<file path="src/rtl/mem_stage.sv">
`default_nettype none
// ============================================================================
//  Module      : mem_stage
//  Description : Pipeline memory-access stage. Takes the EX/MEM slot, runs
//                loads/stores over a req/ack data bus and produces the
//                registered write-back bundle for the MEM/WB path. While a
//                bus transfer is outstanding the upstream pipe is stalled.
//                Misaligned accesses are dropped and bus transfers that see
//                no acknowledge within TIMEOUT cycles are aborted.
//  Revision    : 1.0 - initial release
// ----------------------------------------------------------------------------
//  Parameters
//    TIMEOUT      cycles in BUSY without mem_ack before abort (>= 2)
//  Ports
//    clk, rst_n         clock (rising edge), async active-low reset
//    in_valid           EX/MEM slot holds a valid instruction
//    sum_out_in         PC+4
//    result_in          ALU result / effective address
//    imm_in             immediate (LUI)
//    rd_in, we_in       destination register and its write enable
//    controlRF_in       WB select: 00 ALU, 01 load, 10 PC+4, 11 imm
//    Type_dm_in         000 B, 001 H, 010 W, 100 BU, 101 HU
//    data2_in, store_in store data and store flag
//    stall              hold upstream stages (combinational)
//    mem_req/we/addr/wdata/wstrb   registered data-memory request
//    mem_ack, mem_rdata            transfer complete / read word
//    wb_valid/rd/we/data           registered write-back bundle
//    err_misalign, err_timeout     single-cycle error pulses
// ============================================================================
module mem_stage #(
    parameter int TIMEOUT = 256
) (
    input  logic        clk,
    input  logic        rst_n,
    input  logic        in_valid,
    input  logic [31:0] sum_out_in,
    input  logic [31:0] result_in,
    input  logic [31:0] imm_in,
    input  logic [4:0]  rd_in,
    input  logic        we_in,
    input  logic [1:0]  controlRF_in,
    input  logic [2:0]  Type_dm_in,
    input  logic [31:0] data2_in,
    input  logic        store_in,
    output logic        stall,
    output logic        mem_req,
    output logic        mem_we,
    output logic [31:0] mem_addr,
    output logic [31:0] mem_wdata,
    output logic [3:0]  mem_wstrb,
    input  logic        mem_ack,
    input  logic [31:0] mem_rdata,
    output logic        wb_valid,
    output logic [4:0]  wb_rd,
    output logic        wb_we,
    output logic [31:0] wb_data,
    output logic        err_misalign,
    output logic        err_timeout
);

    localparam int CNT_W = (TIMEOUT > 2) ? $clog2(TIMEOUT) : 1;
    localparam logic [CNT_W-1:0] c_cnt_last = CNT_W'(TIMEOUT - 1);

    typedef enum logic [0:0] {
        S_IDLE = 1'b0,
        S_BUSY = 1'b1
    } state_t;

    state_t            state_q, state_d;
    logic [CNT_W-1:0]  cnt_q, cnt_d;

    logic              mem_req_q, mem_req_d;
    logic              mem_we_q, mem_we_d;
    logic [31:0]       mem_addr_q, mem_addr_d;
    logic [31:0]       mem_wdata_q, mem_wdata_d;
    logic [3:0]        mem_wstrb_q, mem_wstrb_d;

    logic              wb_valid_q, wb_valid_d;
    logic [4:0]        wb_rd_q, wb_rd_d;
    logic              wb_we_q, wb_we_d;
    logic [31:0]       wb_data_q, wb_data_d;
    logic              err_misalign_q, err_misalign_d;
    logic              err_timeout_q, err_timeout_d;

    // Attributes of the outstanding transfer, needed once the ack arrives.
    logic [4:0]        op_rd_q, op_rd_d;
    logic              op_we_q, op_we_d;
    logic              op_store_q, op_store_d;
    logic [2:0]        op_type_q, op_type_d;
    logic [1:0]        op_off_q, op_off_d;

    logic              w_memop;
    logic              w_is_byte;
    logic              w_is_half;
    logic              w_misalign;
    logic [1:0]        w_off;
    logic [31:0]       w_st_wdata;
    logic [3:0]        w_st_wstrb;
    logic [31:0]       w_alu_data;
    logic [31:0]       w_rd_shift;
    logic [31:0]       w_load_data;
    logic              w_timeout;
    logic              w_stall;

    // ------------------------------------------------------------------
    // Decode of the incoming slot
    // ------------------------------------------------------------------
    assign w_memop    = in_valid & (store_in | (controlRF_in == 2'b01));
    assign w_off      = result_in[1:0];
    assign w_is_byte  = (Type_dm_in[1:0] == 2'b00);
    assign w_is_half  = (Type_dm_in[1:0] == 2'b01);
    // Anything that is neither byte nor half is treated as a word access.
    assign w_misalign = (w_is_half & w_off[0]) |
                        (~w_is_byte & ~w_is_half & (w_off != 2'b00));

    always_comb begin
        w_st_wdata = data2_in;
        w_st_wstrb = 4'b1111;
        if (w_is_byte) begin
            w_st_wdata = {4{data2_in[7:0]}};
            w_st_wstrb = 4'b0001 << w_off;
        end else if (w_is_half) begin
            w_st_wdata = {2{data2_in[15:0]}};
            w_st_wstrb = 4'b0011 << w_off;
        end
    end

    always_comb begin
        case (controlRF_in)
            2'b10:   w_alu_data = sum_out_in;
            2'b11:   w_alu_data = imm_in;
            default: w_alu_data = result_in;
        endcase
    end

    // Load lane extraction: shift the addressed byte/half down to bit 0,
    // then sign- or zero-extend depending on the U flag (Type_dm[2]).
    assign w_rd_shift = mem_rdata >> {op_off_q, 3'b000};

    always_comb begin
        case (op_type_q[1:0])
            2'b00:   w_load_data = op_type_q[2] ? {24'd0, w_rd_shift[7:0]}
                                                : {{24{w_rd_shift[7]}}, w_rd_shift[7:0]};
            2'b01:   w_load_data = op_type_q[2] ? {16'd0, w_rd_shift[15:0]}
                                                : {{16{w_rd_shift[15]}}, w_rd_shift[15:0]};
            default: w_load_data = mem_rdata;
        endcase
    end

    assign w_timeout = (cnt_q == c_cnt_last);

    // ------------------------------------------------------------------
    // Next-state / output logic
    // ------------------------------------------------------------------
    always_comb begin
        state_d        = state_q;
        cnt_d          = cnt_q;
        mem_req_d      = mem_req_q;
        mem_we_d       = mem_we_q;
        mem_addr_d     = mem_addr_q;
        mem_wdata_d    = mem_wdata_q;
        mem_wstrb_d    = mem_wstrb_q;
        wb_valid_d     = 1'b0;
        wb_rd_d        = wb_rd_q;
        wb_we_d        = 1'b0;
        wb_data_d      = wb_data_q;
        err_misalign_d = 1'b0;
        err_timeout_d  = 1'b0;
        op_rd_d        = op_rd_q;
        op_we_d        = op_we_q;
        op_store_d     = op_store_q;
        op_type_d      = op_type_q;
        op_off_d       = op_off_q;
        w_stall        = 1'b0;

        case (state_q)
            S_IDLE: begin
                if (in_valid && !w_memop) begin
                    wb_valid_d = 1'b1;
                    wb_rd_d    = rd_in;
                    wb_we_d    = we_in & (rd_in != 5'd0);
                    wb_data_d  = w_alu_data;
                end else if (w_memop && w_misalign) begin
                    wb_valid_d     = 1'b1;
                    wb_rd_d        = rd_in;
                    wb_data_d      = 32'd0;
                    err_misalign_d = 1'b1;
                end else if (w_memop) begin
                    w_stall     = 1'b1;
                    mem_req_d   = 1'b1;
                    mem_we_d    = store_in;
                    mem_addr_d  = {result_in[31:2], 2'b00};
                    mem_wdata_d = store_in ? w_st_wdata : 32'd0;
                    mem_wstrb_d = store_in ? w_st_wstrb : 4'b0000;
                    op_rd_d     = rd_in;
                    op_we_d     = we_in;
                    op_store_d  = store_in;
                    op_type_d   = Type_dm_in;
                    op_off_d    = w_off;
                    cnt_d       = '0;
                    state_d     = S_BUSY;
                end
            end

            S_BUSY: begin
                cnt_d = cnt_q + CNT_W'(1);
                // Ack has priority over a coincident timeout.
                if (mem_ack) begin
                    mem_req_d  = 1'b0;
                    wb_valid_d = 1'b1;
                    wb_rd_d    = op_rd_q;
                    if (op_store_q) begin
                        wb_we_d   = 1'b0;
                        wb_data_d = 32'd0;
                    end else begin
                        wb_we_d   = op_we_q & (op_rd_q != 5'd0);
                        wb_data_d = w_load_data;
                    end
                    cnt_d   = '0;
                    state_d = S_IDLE;
                end else if (w_timeout) begin
                    mem_req_d     = 1'b0;
                    wb_valid_d    = 1'b1;
                    wb_rd_d       = op_rd_q;
                    wb_data_d     = 32'd0;
                    err_timeout_d = 1'b1;
                    cnt_d         = '0;
                    state_d       = S_IDLE;
                end else begin
                    w_stall = 1'b1;
                end
            end

            default: begin
                state_d = S_IDLE;
            end
        endcase
    end

    // ------------------------------------------------------------------
    // State registers
    // ------------------------------------------------------------------
    always_ff @(posedge clk or negedge rst_n) begin
        if (!rst_n) begin
            state_q        <= S_IDLE;
            cnt_q          <= '0;
            mem_req_q      <= 1'b0;
            mem_we_q       <= 1'b0;
            mem_addr_q     <= 32'd0;
            mem_wdata_q    <= 32'd0;
            mem_wstrb_q    <= 4'b0000;
            wb_valid_q     <= 1'b0;
            wb_rd_q        <= 5'd0;
            wb_we_q        <= 1'b0;
            wb_data_q      <= 32'd0;
            err_misalign_q <= 1'b0;
            err_timeout_q  <= 1'b0;
            op_rd_q        <= 5'd0;
            op_we_q        <= 1'b0;
            op_store_q     <= 1'b0;
            op_type_q      <= 3'b000;
            op_off_q       <= 2'b00;
        end else begin
            state_q        <= state_d;
            cnt_q          <= cnt_d;
            mem_req_q      <= mem_req_d;
            mem_we_q       <= mem_we_d;
            mem_addr_q     <= mem_addr_d;
            mem_wdata_q    <= mem_wdata_d;
            mem_wstrb_q    <= mem_wstrb_d;
            wb_valid_q     <= wb_valid_d;
            wb_rd_q        <= wb_rd_d;
            wb_we_q        <= wb_we_d;
            wb_data_q      <= wb_data_d;
            err_misalign_q <= err_misalign_d;
            err_timeout_q  <= err_timeout_d;
            op_rd_q        <= op_rd_d;
            op_we_q        <= op_we_d;
            op_store_q     <= op_store_d;
            op_type_q      <= op_type_d;
            op_off_q       <= op_off_d;
        end
    end

    // Stall is forced low while reset is asserted so every output reads 0.
    assign stall        = w_stall & rst_n;
    assign mem_req      = mem_req_q;
    assign mem_we       = mem_we_q;
    assign mem_addr     = mem_addr_q;
    assign mem_wdata    = mem_wdata_q;
    assign mem_wstrb    = mem_wstrb_q;
    assign wb_valid     = wb_valid_q;
    assign wb_rd        = wb_rd_q;
    assign wb_we        = wb_we_q;
    assign wb_data      = wb_data_q;
    assign err_misalign = err_misalign_q;
    assign err_timeout  = err_timeout_q;

endmodule
`default_nettype wire
</file>
<file path="config.mk">
export PLATFORM = asap7
export DESIGN_NAME = mem_stage
export DESIGN_NICKNAME = d
export VERILOG_FILES = /design/src/rtl/mem_stage.sv
export SDC_FILE = /design/constraint.sdc
export NUM_CORES = 1
export LEC_CHECK = 0
export ABC_AREA = 1
export BUFFER_PORTS_ARGS = -buffer_cell BUFx4_ASAP7_75t_R
export CELL_PAD_IN_SITES_DETAIL_PLACEMENT = 1
export CELL_PAD_IN_SITES_GLOBAL_PLACEMENT = 1
export CORE_AREA = 1 1 18.1 18.3
export CORNER = WC
export CTS_CLUSTER_DIAMETER = 25
export CTS_CLUSTER_SIZE = 28
export DETAILED_ROUTE_END_ITERATION = 8
export DIE_AREA = 0 0 19.1 19.3
export PLACE_DENSITY_LB_ADDON = 0.1
export SLEW_MARGIN = 20
export SYNTH_ARGS = -nofsm -noshare
export SYNTH_HDL_FRONTEND = slang
export SYNTH_SLANG_ARGS = --single-unit
</file>
<file path="constraint.sdc">
# times in ps, capacitances in fF
create_clock -name clk -period 825 [get_ports clk]
set_input_delay 247.5 -clock clk [delete_from_list [all_inputs] [get_ports clk]]
set_output_delay 247.5 -clock clk [all_outputs]
set_load 0.5 [all_outputs]
</file>
Word-level counts from Yosys, hierarchy flattened --
Cells that the tools add are included.
Word-level totals: register bits after elaboration 129, input port bits 176, output and inout port bits 112, word-level logic and storage cells 110
Cells by class: add/sub/neg operators 1, equality and inequality tests 11, shifts and indexed selects 3, muxes and demuxes 52, bitwise operators 14, reduce and logical (&&, ||, !) cells 12
Operator list (count):
- 32-bit 2-to-1 mux | 10
- 32-bit case mux with 2 select lines | 3
- 8-bit 2-to-1 mux | 5
- 32-bit by 5-bit right shift with 16-bit output | 1
- 1-bit 2-to-1 mux | 21
- 5-bit 2-to-1 mux | 4
- 8-bit case mux with 2 select lines | 1
- 4-bit 2-to-1 mux | 3
- 5-bit case mux with 2 select lines | 1
- 5-bit nonzero test | 2
- 8-bit by 1-bit adder with 8-bit output, second input constant | 1
- 8-bit equality test, second input constant | 1
- 1-bit case mux with 2 select lines | 4
- 4-bit AND reduction | 2
- 1-bit AND | 7
- 2-bit by 1-bit equality test with 1-bit output, second input constant | 3
- 2-bit != test, second input constant | 3
- 1-bit inverter | 5
- 2-bit equality test, second input constant | 2
- 2-bit logical NOT | 2
- 1-bit by 2-bit left shift with 4-bit output, first input constant | 1
- 2-bit by 2-bit left shift with 4-bit output, first input constant | 1
- 3-bit by 2-bit != test with 1-bit output, second input constant | 1
- 3-bit != test, second input constant | 1
- other kinds (6) | 8

Longest topological paths before layout --
Gate-level depths: netlist of run 1.
word-level depth 10, depth in mapped cells 9, mapped depth without buffers 8

Worst setup path after synthesis of run 1 --
No wires, ideal clock.
path kind input -> output, from input port Type_dm_in[1], to output port stall, arrival 470.3 ps, required time 577.5 ps, path slack 107.2 ps, cell stages on the path 8, path buffers 1, cell sequence BUFx6f -> INVx2 -> AO21x2 -> NAND3x2 -> NOR2x1 -> INVx2 -> NAND2x1 -> AND2x2
On the way: longest elaborated chain between the ends 10, elaborated cells between the ends (all ways) 13, classes of those cells 1 x eq/ne; 3 x mux; 7 x bitwise; 2 x reduce/logical
Ends and longest elaborated chain:
- from (decl) | line 42 | input logic [2:0] Type_dm_in,
- 2-bit by 1-bit equality test with 1-bit output / 2-bit logical NOT (equally long branches) | line 111, 110
- 1-bit inverter | line 114 | (~w_is_byte & ~w_is_half & (w_off != 2'b00));
- 1-bit AND (2 in a row) | line 114
- 1-bit OR (*) | line 113 | assign w_misalign = (w_is_half & w_off[0]) |
- 1-bit logical AND (*) | line 183 | end else if (w_memop && w_misalign) begin
- 1-bit 2-to-1 mux (*) (2 in a row)
- 1-bit case mux with 2 select lines (*)
- net state_d | line 69 | state_t state_q, state_d;
- 1-bit AND (*) | line 286 | assign stall = w_stall & rst_n;
- to (decl) | line 45 | output logic stall,
Mark *: on every way through the listed nets, which the timed path passes. The rest lies on a longest branch.

Worst setup path after layout of run 1 --
from input port result_in[1], to output port stall
On the way: longest elaborated chain between the ends 8
Ends and longest elaborated chain:
- from (decl) | line 37 | input logic [31:0] result_in,
- 2-bit nonzero test | line 114
- 1-bit AND | line 114
- 1-bit OR | line 113
- 1-bit logical AND | line 183
- 1-bit 2-to-1 mux (2 in a row)
- 1-bit case mux with 2 select lines
- net state_d | line 69
- 1-bit AND | line 286
The timed path passes the listed nets, and every way through them passes these cells.

==> out/qor.txt, run 1 <==
status: finished, final reports clean
area grow syn2layout: 31.64%
sequential share of power: 31.2%
GRT Util Overall: 12.10%
maximum clock rate: 1274 MHz
DRC: 0
Final #Nets: 1,579
Rows: 63
sequential area share after synthesis: 37.95%
measured slew at the worst slew-check pin: 240.0 ps
CP Max Fanout: 6
combinational share of power: 43.2%
largest net degree at the start of global routing: 92
synthesized area: 128.9 sq um
fin crit share: 95.18%
number of distinct library cells after synthesis: 31
HP Class: reg2reg
Max Clock Skew: 7.591 ps
max-cap check violation count: 0
# resized after CTS: 0
clock power share: 25.6%
final antenna diode count: 0
CTS clock-pin slew for the worst setup and hold paths: 23 ps
share of cells above drive strength 1: 29.31%
pwr dens: 3482 mW/mm^2
CP Data Arrival Time: 538 ps
Slew Limit Fails: 0
M4 wire len: 340 um
drt initial violations: 258
Starting Density: 44.40%
relative slew slack: 24.99%
routability cong.: 0.5773
vias per cell: 6.739
Synth area leaders: DFFASRHQNx1 38%, OAI21x1 9.2%, NOR2x1 9.0%, NAND2x1 6.5%, AOI21x1 5.9%
Setup-failing EPs final: 0
Post-Route Setup TNS: 0 ps
CTS root buf: BUFx4
CTS H-tree depth: 4
CP Capture Type: primary output
Synth Area per Inst: 0.1268 sq um
via count: 10,390
Non-Filler Instances: 1,542
Die X: 19.10 um
chip height: 19.30 um
length of routed wiring on M2: 1333 um
placed cells: 1,504
cell taking the most area after synthesis: DFFASRHQNx1
dpl hpwl: 2860 um
register bit total from synthesis: 129
LEAKAGE: 1767 nW
M3 wire len: 1721 um
CTS tree: done
die area: 368.6 sq um
post-route ant nets: 0
Hold Vio Cnt, Final: 0
Post-Syn Instances: 1,016
Peak VDD IR: 1.479 mV
ys async rst share: 100.0%
DRT Pass-1 Iters: 4
final worst path period need: 785.2 ps
Congestion Overflow GR: 0
Main synth FF type: DFFASRHQNx1
clk buf depth: 2
NetSw: 213.3 uW
Switching Share: 36.11%
setup bufs post-CTS: 0
Pint: 375.7 uW
startpoint types: input port
core area: 290.3 sq um
synth warn: 1
Worst Setup Path Type: in2out
CTS Hold Buffers Added: 0
number of global-route vias before repair: 10,140
CTS Buf Count: 17
WL final: 3644 um
# clock sinks: 129
Clock Latency Late Sink: 124 ps
first-pass GRT wire length: 5513 um
I/O pins: 288
Synth top area share: 37.95%
IO Port Bufs: 285
Routed WL per cell: 2.363 um
CP Data Required Time: 578 ps
RSZ-0062 raised after global routing: no
[synthesized netlist by cell type (2+ instances only)]
library cell / instances
INVx1: 162
NOR2x1: 133
DFFASRHQNx1: 129
OAI21x1: 102
NAND2x1: 96
AND3x1: 73
AOI21x1: 65
AO21x1: 58
BUFx2: 53
AOI211x1: 32
OA21x2: 24
OA211x2: 22
AND2x2: 12
BUFx3: 12
OR3x1: 12
OAI22x1: 6
INVx2: 5
BUFx12f: 3
BUFx6f: 2
NAND2x2: 2
XNOR2x2: 2
XOR2x2: 2
[worst paths after layout]
| kind | from | end | slack (ps) | cells past startpoint |
|---|---|---|---|---|
| worst max-delay path | result_in[1] | stall | 40 | 9 |
| worst min-delay path | cnt_q[3] | cnt_q[3] | 89 | 1 |
| worst max register to register | state_q | mem_wdata[4] | 201 | 6 |
| worst min register to register | cnt_q[3] | cnt_q[3] | 89 | 1 |
| max in group asynchronous | rst_n | op_rd_q[4] | 515 | 2 |
| min in group asynchronous | rst_n | mem_addr[15] | 123 | 1 |
[metrics by stage]
stage / power [mW] / hold WS, ps / setup WS [ps] / util [%] / cell area [sq um]
CTS: 0.5918 / 90.23 / 38.17 / 58.08 / 168.6
global placement: 0.4373 / 88.59 / 43.04 / 56.17 / 163.0
global route: 0.6136 / 91.68 / 17.39 / 58.45 / 169.7
finish: 0.5908 / 88.91 / 39.79 / 58.45 / 169.7
floorplan: 0.3456 / 83.83 / 107.2 / - / 134.5
detailed placement: 0.4403 / 89.00 / 39.53 / 56.17 / 163.0
[cell families after synthesis]
family	synth area share [%]
buffers and inverters	10.46
AO/OA/AOI/OAI	28.16
AND/OR/NAND/NOR	22.86
flip-flops	37.95
XOR/XNOR	0.4978
other	0.06788
[state kept, by name, indices dropped and copies added, names as in the netlist, 2 cells and up]
| name | count |
|---|---|
| cnt_q | 8 |
| wb_rd | 5 |
| mem_wstrb | 4 |
| mem_wdata | 32 |
| op_rd_q | 5 |
| op_type_q | 3 |
| op_off_q | 2 |
| mem_addr | 30 |
| wb_data | 32 |
[metal layers]
metal / vias up / track usage (%) / share of wire [%]
M1: 3923 / - / -
M7: - / 0 / 0
M6: 0 / 0 / 0
M3: 596 / 23.74 / 47
M4: 188 / 4.405 / 9.3
M5: 0 / 5.229 / 6.8
M2: 5684 / 26.14 / 37
[worst max-delay path, cell delays in order]
cell     delay [ps]
BUFx4            38
NOR2x1           24
AO21x2           53
NAND3x2          27
NOR2x1           30
INVx2            25
NAND2x1          19
AND2x2           31
BUFx4            39
[power by group through the flow]
stage / registers, mW / clock network (mW) / logic, mW
finish: 0.184 / 0.151 / 0.255
global route: 0.186 / 0.158 / 0.269
CTS: 0.185 / 0.153 / 0.255
detailed placement: 0.187 / 0 / 0.253
global placement: 0.186 / 0 / 0.251
floorplan: 0.183 / 0 / 0.163
[final cells by class]
class,instances,area (sq um)
multi-input combinational,647,66.40
tap,126,3.674
sequential,129,48.90
inverter,167,7.392
fill,2219,120.6
clock buffer,20,3.922
timing repair buffer,310,32.03
clock inverter,12,1.604
tie,131,5.730
[cells in the final DEF, fill, tap and decap left out, types with 6 or more instances in the layout]
master       synthesis  final
BUFx2               53      7
INVx1              162    161
NAND2x1             96     96
OAI22x1              6      6
AOI21x1             65     65
BUFx3               12      7
BUFx4                0    285
OR3x1               12     12
OA21x2              24     24
INVx2                5      6
BUFx10               0     19
NOR2x1             133    133
OA211x2             22     22
OAI21x1            102    102
AO21x1              58     58
TIEHIx1              1    129
AND3x1              73     73
DFFASRHQNx1        129    129
AOI211x1            32     32
BUFx6f               2      7
AND2x2              12     12
No activity file was read; power rests on OpenSTA's default activity.
==> run 2, diff against run 1 <==
--- a/config.mk
+++ b/config.mk
@@ -15,7 +15,7 @@
 export CTS_CLUSTER_SIZE = 28
 export DETAILED_ROUTE_END_ITERATION = 8
 export DIE_AREA = 0 0 19.1 19.3
-export PLACE_DENSITY_LB_ADDON = 0.1
+export PLACE_DENSITY = 0.84
 export SLEW_MARGIN = 20
 export SYNTH_ARGS = -nofsm -noshare
 export SYNTH_HDL_FRONTEND = slang
==> out/qor.txt, run 2 (same netlist as run 1, synthesis figures left out) <==
status: finished, final reports clean (unchanged)
CTS tree: done (unchanged)
Switching Share: 35.08% (was 36.11%)
CP Data Required Time: 578 ps (about the same)
# resized after CTS: 0 (unchanged)
I/O pins: 288 (unchanged)
Slew Limit Fails: 0 (unchanged)
sequential share of power: 30.9% (was 31.2%)
Worst Setup Path Type: in2out (unchanged)
Max Clock Skew: 7.790 ps (was 7.591 ps)
NetSw: 208.3 uW (was 213.3 uW)
relative slew slack: 23.81% (was 24.99%)
Congestion Overflow GR: 0 (unchanged)
core area: 290.3 sq um (unchanged)
Crit path max-delay family: simple AND/OR/NAND/NOR gates (unchanged)
Starting Density: 44.40% (unchanged)
Clock Latency Late Sink: 124 ps (about the same)
startpoint types: input port (unchanged)
DRT Pass-1 Iters: 4 (unchanged)
pwr dens: 3491 mW/mm^2 (was 3482 mW/mm^2)
clock power share: 25.5% (was 25.6%)
area grow syn2layout: 31.99% (was 31.64%)
IO Port Bufs: 285 (unchanged)
CP Capture Type: primary output (unchanged)
share of cells above drive strength 1: 29.66% (was 29.31%)
dpl hpwl: 2941 um (was 2860 um)
CTS clock-pin slew for the worst setup and hold paths: 22 ps (was 23 ps)
final worst path period need: 782.4 ps (was 785.2 ps)
Die X: 19.10 um (unchanged)
first-pass GRT wire length: 5648 um (was 5513 um)
drt initial violations: 295 (was 258)
maximum clock rate: 1278 MHz (was 1274 MHz)
Post-Route Setup TNS: 0 ps (unchanged)
WL final: 3730 um (was 3644 um)
CP cell instances: BUFx4 -> NOR2x1 -> AO21x2 -> NAND3x2 -> NOR2x1 -> INVx2 -> NAND2x1 -> AND2x2 -> BUFx4 (unchanged)
measured slew at the worst slew-check pin: 243.8 ps (was 240.0 ps)
critical path's largest stage delay: 54 ps (was 53 ps)
HP Class: reg2reg (unchanged)
RSZ-0062 raised after global routing: no (unchanged)
CTS Hold Buffers Added: 0 (unchanged)
CTS Buf Count: 17 (unchanged)
Final #Nets: 1,586 (was 1,579)
clk buf depth: 2 (unchanged)
CP Data Arrival Time: 535 ps (was 538 ps)
Crit-path slowest cell: AO21x2 (unchanged)
routability cong.: 0.5874 (was 0.5773)
Routed WL per cell: 2.408 um (was 2.363 um)
DRC: 0 (unchanged)
Pint: 383.7 uW (was 375.7 uW)
via count: 10,460 (was 10,390)
largest net degree at the start of global routing: 92 (unchanged)
CTS root buf: BUFx4 (unchanged)
chip height: 19.30 um (unchanged)
max-cap check violation count: 0 (unchanged)
# clock sinks: 129 (unchanged)
fin crit share: 94.84% (was 95.18%)
CP Buf/Inv Count: 3 (unchanged)
number of global-route vias before repair: 10,390 (was 10,140)
Setup-failing EPs final: 0 (unchanged)
CP Max Fanout: 6 (unchanged)
final antenna diode count: 0 (unchanged)
LEAKAGE: 1782 nW (was 1767 nW)
CTS H-tree depth: 4 (unchanged)
setup bufs post-CTS: 0 (unchanged)
Hold Vio Cnt, Final: 0 (unchanged)
post-route ant nets: 0 (unchanged)
vias per cell: 6.754 (was 6.739)
GRT Util Overall: 12.41% (was 12.10%)
Rows: 63 (unchanged)
most frequent cells in the layout: 285 x BUFx4, 161 x INVx1, 133 x NOR2x1, 129 x DFFASRHQNx1, 129 x TIEHIx1 (unchanged)
combinational share of power: 43.6% (was 43.2%)
fin util: 58.60% (was 58.45%)
most common cell after layout, fill and taps aside: BUFx4 (unchanged)
Peak VDD IR: 1.355 mV (was 1.479 mV)
die area: 368.6 sq um (unchanged)
-- run 2: cell count changes in the layout (fill, tap and decap cells not counted) --
| cell | change |
|---|---|
| INVx3 | +2 |
| BUFx3 | +1 |
| BUFx6f | -3 |
| BUFx2 | +7 |
| CKINVDCx5p33 | -2 |
| INVx4 | -1 |
| BUFx16f | +2 |
| BUFx10 | +3 |
| BUFx5 | +3 |
| BUFx12f | -1 |
| INVx6 | -4 |
-- run 2: final timing paths --
kind / startpoint / endpoint / slack, ps / cells after the start
hold / removal: cnt_q[7] / cnt_q[7] / 91 / 1
max in group asynchronous: rst_n / wb_data[7] / 486 / 4
setup / recovery: result_in[1] / stall / 43 / 9
hold reg to reg: cnt_q[7] / cnt_q[7] / 91 / 1
setup reg to reg: op_off_q[0] / wb_data[22] / 260 / 9
min in group asynchronous: rst_n / cnt_q[6] / 127 / 1
-- run 2: worst register-to-register path, stage by stage (launching register included) --
cell and delay (ps):
DFFASRHQNx1 115, BUFx3 133, AOI21x1 50, NOR2x1 37, NAND3x1 24, OAI21x1 27
BUFx3 54, BUFx4f 45, OAI21x1 24, AOI21x1 23
-- run 2: layout make-up --
cell class,count,area [sq um]
well taps,126,3.674
tie cells,131,5.730
clock buffers,25,4.549
multi-input cells,647,66.40
repair buffers,317,32.91
fillers,2202,120.2
flip-flops and latches,129,48.90
inverters,167,7.392
clock inverters,7,0.5540
-- run 2: through the flow --
| stage | total power [mW] | area, sq um | instances | hold slack [ps] | worst slack [ps] |
|---|---|---|---|---|---|
| after floorplan | 0.3456 | 134.5 | 1145 | 83.83 | 107.2 |
| after global placement | 0.4378 | 163.4 | 1509 | 88.45 | 47.10 |
| after detailed placement | 0.4418 | 163.4 | 1509 | 90.63 | 42.61 |
| after CTS | 0.5925 | 168.5 | 1541 | 91.10 | 41.26 |
| after global routing | 0.6159 | 170.1 | 1549 | 93.68 | 32.08 |
| final | 0.5938 | 170.1 | 1549 | 90.60 | 42.57 |
-- run 2: routing by layer --
metal | track usage, % | wire (um)
M2 | 26.09 | 1292
M3 | 24.59 | 1779
M5 | 5.218 | 248
M7 | 0 | 0
M4 | 5.118 | 409
M6 | 0 | 0
-- run 2: power groups by stage --
stage	Clock, mW	Combinational, mW	Sequential, mW
final	0.151	0.259	0.183
after global routing	0.157	0.274	0.185
after CTS	0.152	0.257	0.184
after detailed placement	0	0.256	0.186
after global placement	0	0.253	0.185
after floorplan	0	0.163	0.183
